===== src/rtl/morse_decoder_pkg.sv =====
// Shared Morse definitions: default unit length, character code type and FSM states.
package morse_decoder_pkg;

  localparam int unsigned MORSE_UNIT_CYCLES_C = 600_000;

  typedef logic [5:0] char_t;

  localparam char_t CHAR_WORD_SPACE_C  = 6'd36;
  localparam char_t CHAR_LAST_SYMBOL_C = 6'd35;

  typedef enum logic [1:0] {
    IDLE,
    MARK,
    SPACE,
    GAP
  } state_t;

endpackage


===== src/rtl/morse_lut.sv =====
// International Morse table: code -> element count and left-aligned pattern (1 = dash).
module morse_lut
  import morse_decoder_pkg::*;
(
  input  char_t      code,
  output logic [2:0] len,
  output logic [4:0] pattern,
  output logic       valid
);

  always_comb begin
    len     = '0;
    pattern = '0;
    valid   = 1'b1;
    case (code)
      6'd0:  {len, pattern} = {3'd2, 5'b01000}; // A .-
      6'd1:  {len, pattern} = {3'd4, 5'b10000}; // B -...
      6'd2:  {len, pattern} = {3'd4, 5'b10100}; // C -.-.
      6'd3:  {len, pattern} = {3'd3, 5'b10000}; // D -..
      6'd4:  {len, pattern} = {3'd1, 5'b00000}; // E .
      6'd5:  {len, pattern} = {3'd4, 5'b00100}; // F ..-.
      6'd6:  {len, pattern} = {3'd3, 5'b11000}; // G --.
      6'd7:  {len, pattern} = {3'd4, 5'b00000}; // H ....
      6'd8:  {len, pattern} = {3'd2, 5'b00000}; // I ..
      6'd9:  {len, pattern} = {3'd4, 5'b01110}; // J .---
      6'd10: {len, pattern} = {3'd3, 5'b10100}; // K -.-
      6'd11: {len, pattern} = {3'd4, 5'b01000}; // L .-..
      6'd12: {len, pattern} = {3'd2, 5'b11000}; // M --
      6'd13: {len, pattern} = {3'd2, 5'b10000}; // N -.
      6'd14: {len, pattern} = {3'd3, 5'b11100}; // O ---
      6'd15: {len, pattern} = {3'd4, 5'b01100}; // P .--.
      6'd16: {len, pattern} = {3'd4, 5'b11010}; // Q --.-
      6'd17: {len, pattern} = {3'd3, 5'b01000}; // R .-.
      6'd18: {len, pattern} = {3'd3, 5'b00000}; // S ...
      6'd19: {len, pattern} = {3'd1, 5'b10000}; // T -
      6'd20: {len, pattern} = {3'd3, 5'b00100}; // U ..-
      6'd21: {len, pattern} = {3'd4, 5'b00010}; // V ...-
      6'd22: {len, pattern} = {3'd3, 5'b01100}; // W .--
      6'd23: {len, pattern} = {3'd4, 5'b10010}; // X -..-
      6'd24: {len, pattern} = {3'd4, 5'b10110}; // Y -.--
      6'd25: {len, pattern} = {3'd4, 5'b11000}; // Z --..
      6'd26: {len, pattern} = {3'd5, 5'b11111}; // 0
      6'd27: {len, pattern} = {3'd5, 5'b01111}; // 1
      6'd28: {len, pattern} = {3'd5, 5'b00111}; // 2
      6'd29: {len, pattern} = {3'd5, 5'b00011}; // 3
      6'd30: {len, pattern} = {3'd5, 5'b00001}; // 4
      6'd31: {len, pattern} = {3'd5, 5'b00000}; // 5
      6'd32: {len, pattern} = {3'd5, 5'b10000}; // 6
      6'd33: {len, pattern} = {3'd5, 5'b11000}; // 7
      6'd34: {len, pattern} = {3'd5, 5'b11100}; // 8
      6'd35: {len, pattern} = {3'd5, 5'b11110}; // 9
      default: valid = 1'b0;
    endcase
  end

endmodule


===== src/rtl/morse_encoder.sv =====
// Morse keyer: accepts one character per valid/ready transfer and keys it out
// with standard unit timing (dot 1, dash 3, element space 1, trailing gap 3).
module morse_encoder
  import morse_decoder_pkg::*;
#(
  parameter int unsigned UNIT_CYCLES = MORSE_UNIT_CYCLES_C
) (
  input  logic       clk,
  input  logic       resetn,
  input  logic       char_valid_i,
  input  logic [5:0] char_i,
  output logic       char_ready_o,
  output logic       key_o,
  output logic       busy_o,
  output logic       err_o
);

  localparam int unsigned     UW         = (UNIT_CYCLES > 1) ? $clog2(UNIT_CYCLES) : 1;
  localparam logic [UW-1:0]   U_LAST     = UW'(UNIT_CYCLES - 1);
  localparam logic [2:0]      TRAIL_LAST = 3'd2;
  // Word-space gap starts part-way into its first unit so that the two
  // handshake IDLE cycles are absorbed and word silence totals 7 units.
  localparam logic [UW-1:0]   WS_START   = UW'((UNIT_CYCLES > 2) ? 2 : 0);
  localparam logic [2:0]      WS_LAST    = (UNIT_CYCLES > 2) ? 3'd3 : 3'd2;

  state_t        state, state_nxt;
  logic [UW-1:0] ucnt, ucnt_nxt;
  logic [2:0]    ecnt, ecnt_nxt;
  logic [2:0]    gap_last, gap_last_nxt;
  logic [2:0]    rem, rem_nxt;
  logic [4:0]    sr, sr_nxt;
  logic          key_q, key_nxt;
  logic          err_q, err_nxt;

  logic [2:0]    lut_len;
  logic [4:0]    lut_pattern;
  logic          lut_valid;
  logic          unit_end;
  logic          mark_done;

  morse_lut u_lut (
    .code    (char_i),
    .len     (lut_len),
    .pattern (lut_pattern),
    .valid   (lut_valid)
  );

  assign unit_end  = (ucnt == U_LAST);
  assign mark_done = unit_end && (sr[4] ? (ecnt == 3'd2) : (ecnt == 3'd0));

  always_comb begin
    state_nxt    = state;
    ucnt_nxt     = ucnt;
    ecnt_nxt     = ecnt;
    gap_last_nxt = gap_last;
    rem_nxt      = rem;
    sr_nxt       = sr;
    err_nxt      = 1'b0;

    case (state)
      IDLE: begin
        ucnt_nxt = '0;
        ecnt_nxt = '0;
        if (char_valid_i) begin
          if (lut_valid) begin
            state_nxt = MARK;
            sr_nxt    = lut_pattern;
            rem_nxt   = lut_len;
          end else if (char_i == CHAR_WORD_SPACE_C) begin
            state_nxt    = GAP;
            ucnt_nxt     = WS_START;
            gap_last_nxt = WS_LAST;
          end else begin
            err_nxt = 1'b1;
          end
        end
      end

      MARK: begin
        ucnt_nxt = unit_end ? '0 : ucnt + UW'(1);
        if (mark_done) begin
          ecnt_nxt = '0;
          sr_nxt   = {sr[3:0], 1'b0};
          rem_nxt  = rem - 3'd1;
          if (rem == 3'd1) begin
            state_nxt    = GAP;
            gap_last_nxt = TRAIL_LAST;
          end else begin
            state_nxt = SPACE;
          end
        end else if (unit_end) begin
          ecnt_nxt = ecnt + 3'd1;
        end
      end

      SPACE: begin
        ucnt_nxt = unit_end ? '0 : ucnt + UW'(1);
        if (unit_end) state_nxt = MARK;
      end

      GAP: begin
        ucnt_nxt = unit_end ? '0 : ucnt + UW'(1);
        if (unit_end) begin
          if (ecnt == gap_last) begin
            state_nxt = IDLE;
            ecnt_nxt  = '0;
          end else begin
            ecnt_nxt = ecnt + 3'd1;
          end
        end
      end

      default: state_nxt = IDLE;
    endcase

    key_nxt = (state_nxt == MARK);
  end

  always_ff @(posedge clk) begin
    if (!resetn) begin
      state    <= IDLE;
      ucnt     <= '0;
      ecnt     <= '0;
      gap_last <= '0;
      rem      <= '0;
      sr       <= '0;
      key_q    <= 1'b0;
      err_q    <= 1'b0;
    end else begin
      state    <= state_nxt;
      ucnt     <= ucnt_nxt;
      ecnt     <= ecnt_nxt;
      gap_last <= gap_last_nxt;
      rem      <= rem_nxt;
      sr       <= sr_nxt;
      key_q    <= key_nxt;
      err_q    <= err_nxt;
    end
  end

  assign char_ready_o = (state == IDLE);
  assign busy_o       = ~char_ready_o;
  assign key_o        = key_q;
  assign err_o        = err_q;

endmodule

===== config.mk =====
export PLATFORM = asap7
export DESIGN_NAME = morse_encoder
export DESIGN_NICKNAME = d
export VERILOG_FILES = /design/src/rtl/morse_decoder_pkg.sv /design/src/rtl/morse_lut.sv /design/src/rtl/morse_encoder.sv
export SDC_FILE = /design/constraint.sdc
export NUM_CORES = 1
export LEC_CHECK = 0
export ABC_AREA = 1
export BUFFER_PORTS_ARGS = -buffer_cell BUFx2_ASAP7_75t_R
export CORE_AREA = 1 1 13.4 13.6
export CORNER = BC
export DETAILED_ROUTE_END_ITERATION = 12
export DIE_AREA = 0 0 14.4 14.6
export GPL_TIMING_DRIVEN = 0
export PLACE_DENSITY = 0.5
export SLEW_MARGIN = 0
export SYNTH_ARGS = -nofsm -noshare
export SYNTH_HDL_FRONTEND = slang
export SYNTH_SLANG_ARGS = --single-unit

===== constraint.sdc =====
# times in ps, capacitances in fF
create_clock -name clk -period 589 [get_ports clk]
set_clock_uncertainty 10 [all_clocks]
set_input_delay 58.9 -clock clk [delete_from_list [all_inputs] [get_ports clk]]
set_output_delay 58.9 -clock clk [all_outputs]
set_load 10 [all_outputs]

==> results.ini, run 1 <==
[worst_setup_path]
startpoint=state[1]$_SDFF_PN0_
crit_slowest_cell=DFFHQNx1
crit_chain=BUFx3 -> AND2x2 -> INVx1 -> BUFx2
end_kind=primary output
required_ps=520
arrival_ps=164
cp_max_fo=7
criticalPathCategory=reg -> out
rr_startpoint=state[0]$_SDFF_PN0_
critPathMaxStageDelay_ps=37
critPathLaunchType=register

[sta]
rsz0062_at_grt=no
setup_viol=0
finalHoldViolCount=0
max_slew_margin=0.709
setup_ws_ps=356
drv_slew=0
tns_ps=0
tightest_slew_ps=93.1
fin_crit_ps=233
post-route-period-util=0.396
timing.fmax_ghz=4.29

[finish]
nFillCells=757
area.growth.synth_to_final_pct=9.26
final_nets=423
multi_input_area_um2=30.3
utilization=0.319
drive_gt1_frac=0.149
register_area_um2=10.8
num_antenna_cells=0

[cts]
root_buffer=BUFx4
cts_tree=done
h-tree-depth=2
clock-sinks=37
ctsHoldBuffers=0
cts_setup_buffers=0
cts-buffers-inserted=5
clock_path_buffers=2
clkTransAtPathRegs_ps=19
cts-resized-gates=0
clk_latency_ps=42

[synth]
synth_compound_area_frac=0.170
synth_top_area_share=0.240
avgSynthCellArea_um2=0.112
netlist_area_um2=44.9
yosysSeqAreaShare=0.240
synth_most_common_cell=NAND2x1
synth-xor-area-share=0.0250
yosys.area.top_type=DFFHQNx1
ys.warnings.count=1
synth_comb_area_leader=simple AND/OR/NAND/NOR gates
synth.cells.most_frequent=NAND2x1 (81), NOR2x1 (61), INVx1 (52), DFFHQNx1 (37), AOI21x1 (30)
synthAdderAreaFrac=0
synth.area.top_cells=DFFHQNx1 (24%), NAND2x1 (16%), NOR2x1 (12%)
syn_nets=409
ys_ff_latch=37
synth-simple-area-share=0.479
synth_cell_types=30
synthArstFlopShare=0
syn_inst=400
synth_ff_type=DFFHQNx1

[global_routing]
grt_max_degree=13
grt_usage=0.0483
grt_pass1_vias=2869
grt_overflow=0
grt_pass1_wl_um=1340

[route]
wire_per_inst_um=1.55
first_pass_iters=2
initialDrtViolationCount=39
drcViolationCount=0
antenna_left=0
via_count=2989
vias_per_cell=5.90
wl_um=784

[die]
die_x_um=14.4
dieArea_um2=210
die_h_um=14.6
start_util=0.292
core.rowCount=46
core_area_um2=154
top_level_ports=13

[pwr]
p_comb_frac=0.271
irDropWorstVdd_v=0.00101
switching_share=0.335
pwr-share-clk=0.304
leakage_nw=29.3
pwr-share-seq=0.425
powerDensity_mw_per_mm2=4880
p_int_w=0.000159
p_switching_w=0.0000802

[placement]
dp_hpwl_um=642
gp_congestion=0.517
portBuffers=7
dp_worst_setup_slack_ps=343

[min_path]
hold_start=resetn
hold_path.class=in -> reg

[flow_run]
drv_cap=0

[outcome]
outcome=completed

[power by group through the flow]
| stage | Combinational [W] | Sequential, W | Clock (W) |
|---|---|---|---|
| after global placement | 0.0000653 | 0.000105 | 0 |
| after floorplan | 0.0000580 | 0.000105 | 0 |
| final | 0.0000648 | 0.000102 | 0.0000726 |
| after detailed placement | 0.0000652 | 0.000105 | 0 |
| after CTS | 0.0000654 | 0.000102 | 0.0000744 |
| after global routing | 0.0000681 | 0.000102 | 0.0000774 |
[routing by layer]
| layer | vias up | GRT usage | wire (um) |
|---|---|---|---|
| M2 | 1600 | 0.116 | 355 |
| M6 | 0 | 0 | 0 |
| M5 | 0 | 0.0107 | 18 |
| M3 | 77 | 0.0939 | 375 |
| M1 | 1295 | - | - |
| M4 | 17 | 0.0135 | 34 |
| M7 | - | 0 | 0 |
[sequential cells by signal, indices dropped and copies added (netlist names)]
name	flops
ucnt	20
rem	3
state	2
err_o	1
key_o	1
ecnt	3
sr	5
gap_last	2
[cells in the final DEF (no fill, tap or decap), types with 6 or more instances in the layout]
master    count
NAND2x1      81
BUFx2        10
AOI21x1      30
INVx1        52
NOR2x2        6
AO21x1       12
NOR3x1        7
NAND3x1      15
NOR2x1       61
BUFx6f        6
AND3x1       25
AND2x2        9
OAI21x1      21
DFFHQNx1     37
[critical path, delay by kind of cell (launching register included)]
family | cells | cell delay (ps)
AND/OR/NAND/NOR | 1 | 22
buffers and inverters | 3 | 60
flip-flops | 1 | 37
[worst paths after layout]
kind	to	slack [ps]	depth (start not counted)
max	busy_o	356	4
min	sr[4]$_SDFFE_PN0P_	28	3
max reg2reg	sr[0]$_SDFFE_PN0P_	369	7
min reg2reg	gap_last[0]$_SDFFE_PN0P_	28	1
[logic make-up (layout without fill, tap and decap cells)]
kind of cell	after synthesis	after routing
buffers and inverters	67	82
AO/OA/AOI/OAI	68	68
flip-flops	37	37
XOR/XNOR	7	7
AND/OR/NAND/NOR	221	221
[stage by stage]
step	hold slack, ps	instances	power, W	cell area (um2)
2_1_floorplan	27.5	400	0.000163	44.9
3_3_place_gp	28.4	499	0.000171	48.1
3_5_place_dp	28.7	499	0.000171	48.1
4_1_cts	26.7	507	0.000241	49.0
5_1_grt	26.7	507	0.000247	49.0
6_report	27.6	507	0.000239	49.0
[layout make-up]
type	count	area share
plain buffers	11	0.0265
clock buffers	7	0.0175
clock inverters	1	0.00208
inverters	56	0.0514
multi-input cells	296	0.617
flip-flops and latches	37	0.220
well taps	92	0.0547
repair buffers	7	0.0104
(Power assumes the default switching activity.)
==> inputs of run 2 (changes only) <==
- ABC_AREA: 1 -> 0
- CORE_AREA: 1 1 13.4 13.6 -> 1 1 12.3 12.5
- DIE_AREA: 0 0 14.4 14.6 -> 0 0 13.3 13.5
- clock period: 589 -> 220 ps (I/O delays scaled with it)
==> run 2 against run 1 <==
  * Count of clock-buffer cells in the layout is 1 lower
  * Largest cell class unchanged
  * Cell count is 15% lower
  * Setup slack got worse by 370 ps
  * Via count decreased by 2.2%
  * Clock power rose to 2.6 times the previous value
  * Highest routed layer unchanged
  * Critical path type is now reg -> reg
  * The flow now finishes with violations (negative setup slack)
  * Core utilization increased by 1.9 points
  * Routed wire length grew 0.38%
==> results.ini, run 2 <==
[flow_run]
drv_cap=0  ; unchanged

[placement]
portBuffers=7  ; unchanged
dp_hpwl_um=570  ; -11%
placed_area_um2=40.2  ; -16%
dp_worst_setup_slack_ps=-36.5  ; -379 ps
gp_congestion=0.531  ; +2.6%
place_inst=406  ; -19%

[cts]
ctsHoldBuffers=0  ; unchanged
cts-buffers-inserted=5  ; unchanged
root_buffer=BUFx4
clock-sinks=37  ; unchanged
cts_tree=done
clk_latency_ps=43  ; about the same
h-tree-depth=2  ; unchanged
clock_path_buffers=2  ; unchanged
clkTransAtPathRegs_ps=20  ; about the same

[die]
core_area_um2=127  ; -17%
die_x_um=13.3  ; -7.6%
start_util=0.291  ; -0.00110
dieArea_um2=180  ; -15%
top_level_ports=13  ; unchanged
die_h_um=13.5  ; -7.5%
core.rowCount=42  ; -8.7%

[global_routing]
grt_max_degree=14  ; +1
grt_overflow=0  ; unchanged
grt_pass1_vias=2703  ; -5.8%
grt_usage=0.0538  ; +0.00551
grt_pass1_wl_um=1280  ; -4.4%

[worst_setup_path]
critPathLaunchType=register
cp_max_fo=5  ; -2
cp_num_buf_inv=0  ; -3
cp_top_family=simple AND/OR/NAND/NOR gates
arrival_ps=266  ; +102 ps
crit_chain=OR5x2 -> OR5x1 -> OR4x1 -> OR3x1 -> XNOR2x1 -> AND2x4
required_ps=251  ; -269 ps
critPathMaxStageDelay_ps=47  ; +10 ps
end_kind=register
criticalPathCategory=reg -> reg
crit_slowest_cell=OR5x2

[finish]
instances_no_fill=432  ; -15%
final_common_cell=AND3x1
final_nets=356  ; -16%
area.growth.synth_to_final_pct=16.1
biggestRegsByFlops=ucnt (20), sr (5)
mostFrequentLayoutCells=AND3x1 (44), DFFHQNx1 (37), INVx1 (28)
num_antenna_cells=0  ; unchanged
utilization=0.338  ; +0.0188
largest_reg_flops=20  ; unchanged
regMostFlops=ucnt
final_area_um2=43.1  ; -12%
drive_gt1_frac=0.374  ; +0.224
nFillCells=652  ; -14%

[synth]
ys_ff_latch=37  ; unchanged
synth_cell_types=39  ; +30%
syn_nets=324  ; -21%
netlist_area_um2=37.1  ; -17%
syn_inst=315  ; -21%
synth_ff_type=DFFHQNx1
yosys.area.top_type=DFFHQNx1
synth.area.top_cells=DFFHQNx1 (29%), AND3x1 (10%), AND2x2 (5.7%)
synth_most_common_cell=AND3x1
ys.warnings.count=1  ; unchanged
synth_top_area_share=0.291  ; +0.0506
synth.cells.most_frequent=AND3x1 (44), DFFHQNx1 (37), INVx1 (29), AND2x2 (24), AO21x1 (22)
synthArstFlopShare=0  ; unchanged
yosysSeqAreaShare=0.291  ; +0.0506
avgSynthCellArea_um2=0.118  ; +4.9%

[route]
wl_m4_um=49  ; +44%
vias_per_cell=6.77  ; +15%
initialDrtViolationCount=70  ; +79%
antenna_left=0  ; unchanged
wl_m3_um=380  ; +1.3%
drcViolationCount=0  ; unchanged
first_pass_iters=3  ; +1
wl_um=787  ; +0.38%
wire_per_inst_um=1.82  ; +18%
wl_m2_um=349  ; -1.7%
via_count=2924  ; -2.2%

[outcome]
violations=negative setup slack
outcome=complete, but fails checks

[sta]
rsz0062_at_grt=yes
finalHoldViolCount=0  ; unchanged
timing.fmax_ghz=4.25
fin_crit_ps=235
setup_ws_ps=-15.0  ; -371 ps
drv_slew=0  ; unchanged
setup_viol=13  ; +13
post-route-period-util=1.07
max_slew_margin=0.831  ; +0.122
tightest_slew_ps=54.0  ; -39.1 ps

[pwr]
irDropWorstVdd_v=0.00546  ; +440%
leakage_nw=29.7  ; +1.3%
powerDensity_mw_per_mm2=14200  ; +190%
total_power_w=0.000612  ; +160%

[min_path]
hold_path.class=in -> reg

==> run 2: changes by cell type after synthesis, moves of 15 or more <==
cell     delta
NAND2x1    -64
NOR2x1     -46
AND2x2     +15
AOI21x1    -28
AND3x1     +19
INVx1      -23
==> run 2: through the flow <==
stage / hold slack (ps) / setup TNS (ps)
6_report: 1.05 / -129
5_1_grt: 1.47 / -212
4_1_cts: 1.29 / -173
3_5_place_dp: 29.4 / -553
3_3_place_gp: 28.8 / -551
2_1_floorplan: 21.2 / -255
==> run 2: area by class of cell <==
cell class | instances | area (um2) | area share
inverter | 29 | 1.28 | 0.0298
multi-input combinational | 230 | 23.7 | 0.551
buffer | 18 | 1.46 | 0.0339
tap | 84 | 2.45 | 0.0569
clock inverter | 2 | 0.394 | 0.00914
timing repair buffer | 26 | 2.23 | 0.0518
clock buffer | 6 | 0.744 | 0.0173
sequential | 37 | 10.8 | 0.251
==> run 2: routing by layer <==
| metal | track usage | up-vias | share of wire |
|---|---|---|---|
| M1 | - | 1179 | - |
| M2 | 0.135 | 1619 | 0.44 |
| M3 | 0.104 | 117 | 0.48 |
| M4 | 0.0126 | 9 | 0.062 |
| M5 | 0.00975 | 0 | 0.010 |
| M6 | 0 | 0 | 0 |
| M7 | 0 | - | 0 |
==> run 2: path summary, 6_finish.rpt <==
path	startpoint	slack, ps	depth (start not counted)	end
worst min-delay path	resetn	1	3	sr[0]$_SDFFE_PN0P_
worst min register to register	gap_last[1]$_SDFFE_PN0P_	29	1	gap_last[1]$_SDFFE_PN0P_
worst max register to register	ucnt[0]$_SDFF_PP0_	-15	6	ucnt[19]$_SDFF_PP0_
worst max-delay path	ucnt[0]$_SDFF_PP0_	-15	6	ucnt[19]$_SDFF_PP0_
==> run 2: worst min-delay path, cell delays in order <==
cell and delay, ps:
BUFx2 17, AND4x1 13, AO21x1 14
==> run 2: kinds of logic after synthesis <==
family / Yosys count / synth area share
AOI/OAI and AO/OA: 67 / 0.203
xor gates and xnor gates: 13 / 0.0566
buffers and inverters: 48 / 0.0755
DFF: 37 / 0.291
and+or+nand+nor: 150 / 0.374
==> run 2: power by group <==
group	switching (W)	internal, W	total, W
combinational	0.0000800	0.0000709	0.000151
clock	0.000100	0.0000920	0.000192
sequential	0.00000488	0.000264	0.000269
total	0.000185	0.000427	0.000612
==> run 2: repair_timing <==
item / 4_1_cts / 5_1_grt
setup buffers: 14 / 5
resized for setup: 0 / 4
pin swaps: 11 / 14
endpoints found under the setup margin: 23 / 23
==> inputs of run 3 (changes only) <==
- SKIP_CTS_REPAIR_TIMING: default -> 1
==> run 3 against run 2 <==
  * The run still ends with negative setup slack unresolved
  * Power grew 0.41%
  * Core utilization is essentially flat
  * Global-route usage fell by 0.14 points
  * Register-to-register slack lost 6 ps
  * Maximum frequency fell by 2.6%
  * Final area about the same
  * Critical path type unchanged
==> results.ini, run 3 (synthesized netlist as in run 2, its figures left out) <==
[finish]
nFillCells=644  ; -1.2%
num_antenna_cells=0  ; unchanged
regMostFlops=ucnt
mostFrequentLayoutCells=AND3x1 (44), DFFHQNx1 (36), INVx1 (28)
register_area_um2=10.8  ; +0.14%
final_nets=357  ; +0.28%
instances_no_fill=433  ; +0.23%
biggestRegsByFlops=ucnt (20), sr (5)
final_common_cell=AND3x1
area.growth.synth_to_final_pct=16.0  ; about the same
utilization=0.338  ; about the same
drive_gt1_frac=0.372  ; -0.00107
largest_reg_flops=20  ; unchanged
multi_input_area_um2=23.6  ; -0.31%

[worst_setup_path]
end_kind=register
cp_num_buf_inv=1  ; +1
critPathLaunchType=register
cp_max_fo=6  ; +1
criticalPathCategory=reg -> reg
cp_top_family=simple AND/OR/NAND/NOR gates
arrival_ps=266  ; about the same
crit_chain=OR5x2 -> OR2x6 -> OR5x1 -> BUFx3 -> AOI21x1 -> AND2x2 -> AO32x1
critPathMaxStageDelay_ps=46  ; about the same
required_ps=244  ; -7 ps
crit_slowest_cell=OR5x2

[pwr]
switching_share=0.302  ; -0.000320
p_comb_frac=0.249  ; +0.002
pwr-share-clk=0.313  ; about the same
leakage_nw=29.6  ; -0.41%
p_switching_w=0.000186  ; +0.30%
p_int_w=0.000429  ; +0.46%
powerDensity_mw_per_mm2=14300  ; +0.48%
irDropWorstVdd_v=0.00550  ; +0.75%
pwr-share-seq=0.438  ; about the same

[outcome]
outcome=complete, but fails checks
violations=negative setup slack

[sta]
max_slew_margin=0.833  ; +0.00238
post-route-period-util=1.10  ; +0.0288
setup_ws_ps=-21.4  ; -6.33 ps
setup_viol=17  ; +4
finalHoldViolCount=0  ; unchanged
rsz0062_at_grt=yes
drv_slew=0  ; unchanged
tightest_slew_ps=53.3  ; -0.761 ps
fin_crit_ps=241  ; +6.33 ps
timing.fmax_ghz=4.14  ; -2.6%

[route]
wire_per_inst_um=1.80  ; -1.1%
drcViolationCount=0  ; unchanged
antenna_left=0  ; unchanged
vias_per_cell=6.81  ; +0.59%
wl_um=780  ; -0.89%
wl_m4_um=45  ; -8.2%
via_count=2948  ; +0.82%
wl_m3_um=377  ; -0.79%
first_pass_iters=3  ; unchanged
initialDrtViolationCount=61  ; -13%
wl_m2_um=348  ; -0.29%

[die]
die_h_um=13.5  ; unchanged
core.rowCount=42  ; unchanged
dieArea_um2=180  ; unchanged
die_x_um=13.3  ; unchanged
core_area_um2=127  ; unchanged
top_level_ports=13  ; unchanged
start_util=0.291  ; unchanged

[global_routing]
grt_pass1_wl_um=1240  ; -3.1%
grt_usage=0.0524  ; -0.00141
grt_pass1_vias=2588  ; -4.3%
grt_max_degree=14  ; unchanged
grt_overflow=0  ; unchanged

[placement]
portBuffers=7  ; unchanged
gp_congestion=0.531  ; unchanged
dp_worst_setup_slack_ps=-36.5  ; unchanged
place_inst=406  ; unchanged
dp_hpwl_um=570  ; unchanged

[cts]
clkTransAtPathRegs_ps=20  ; about the same
h-tree-depth=2  ; unchanged
clock_path_buffers=2  ; unchanged
cts_tree=done
cts-buffers-inserted=5  ; unchanged
clk_latency_ps=43  ; about the same
root_buffer=BUFx4
clock-sinks=37  ; unchanged

[min_path]
hold_path.class=in -> reg

[flow_run]
drv_cap=0  ; unchanged

-- run 3: changes by cell type in the layout (fill, tap and decap cells not counted) --
| cell | before | now |
|---|---|---|
| AND4x1 | 6 | 7 |
| AND4x2 | 1 | 0 |
| BUFx3 | 20 | 22 |
| BUFx6f | 2 | 1 |
| DFFHQNx1 | 37 | 36 |
| DFFHQNx2 | 0 | 1 |
| NOR2x1 | 14 | 15 |
| NOR2x2 | 1 | 0 |
-- run 3: power by group through the flow --
stage | Combinational [W] | Clock (W) | Sequential [W]
3_3_place_gp | 0.000147 | 0 | 0.000279
5_1_grt | 0.000160 | 0.000201 | 0.000269
4_1_cts | 0.000147 | 0.000195 | 0.000270
3_5_place_dp | 0.000147 | 0 | 0.000279
6_report | 0.000153 | 0.000192 | 0.000269
2_1_floorplan | 0.000128 | 0 | 0.000279
-- run 3: path summary, 6_finish.rpt --
kind / slack, ps / depth (start not counted) / endpoint / startpoint
worst min-delay path: 1 / 3 / sr[0]$_SDFFE_PN0P_ / resetn
worst min register to register: 29 / 1 / gap_last[1]$_SDFFE_PN0P_ / gap_last[1]$_SDFFE_PN0P_
worst max register to register: -21 / 7 / sr[2]$_SDFFE_PN0P_ / ucnt[3]$_SDFF_PP0_
worst max-delay path: -21 / 7 / sr[2]$_SDFFE_PN0P_ / ucnt[3]$_SDFF_PP0_
-- run 3: worst min-delay path, stage by stage --
cell	delay (ps)
BUFx2	16
AND4x1	13
AO21x1	14
-- run 3: cell type report --
class	count	area share
multi-input cells	230	0.549
flip-flops and latches	37	0.251
clock buffers	6	0.0173
inverters	29	0.0298
plain buffers	18	0.0339
repair buffers	27	0.0525
clock inverters	2	0.00915
well taps	84	0.0569
-- run 3: metal layers --
metal,track usage,vias to the layer above,part of all wire
M1,-,1181,-
M2,0.133,1641,0.45
M3,0.0993,116,0.48
M4,0.0126,10,0.058
M5,0.00975,0,0.010
M6,0,0,0
M7,0,-,0
-- run 3: through the flow --
| step | hold WS (ps) | setup TNS, ps | total power (W) | instance area (um2) |
|---|---|---|---|---|
| 2_1_floorplan | 21.2 | -255 | 0.000407 | 37.2 |
| 3_3_place_gp | 28.8 | -551 | 0.000426 | 40.2 |
| 3_5_place_dp | 29.4 | -553 | 0.000426 | 40.2 |
| 4_1_cts | 1.80 | -498 | 0.000612 | 41.3 |
| 5_1_grt | 1.44 | -318 | 0.000630 | 43.0 |
| 6_report | 1.32 | -225 | 0.000614 | 43.0 |
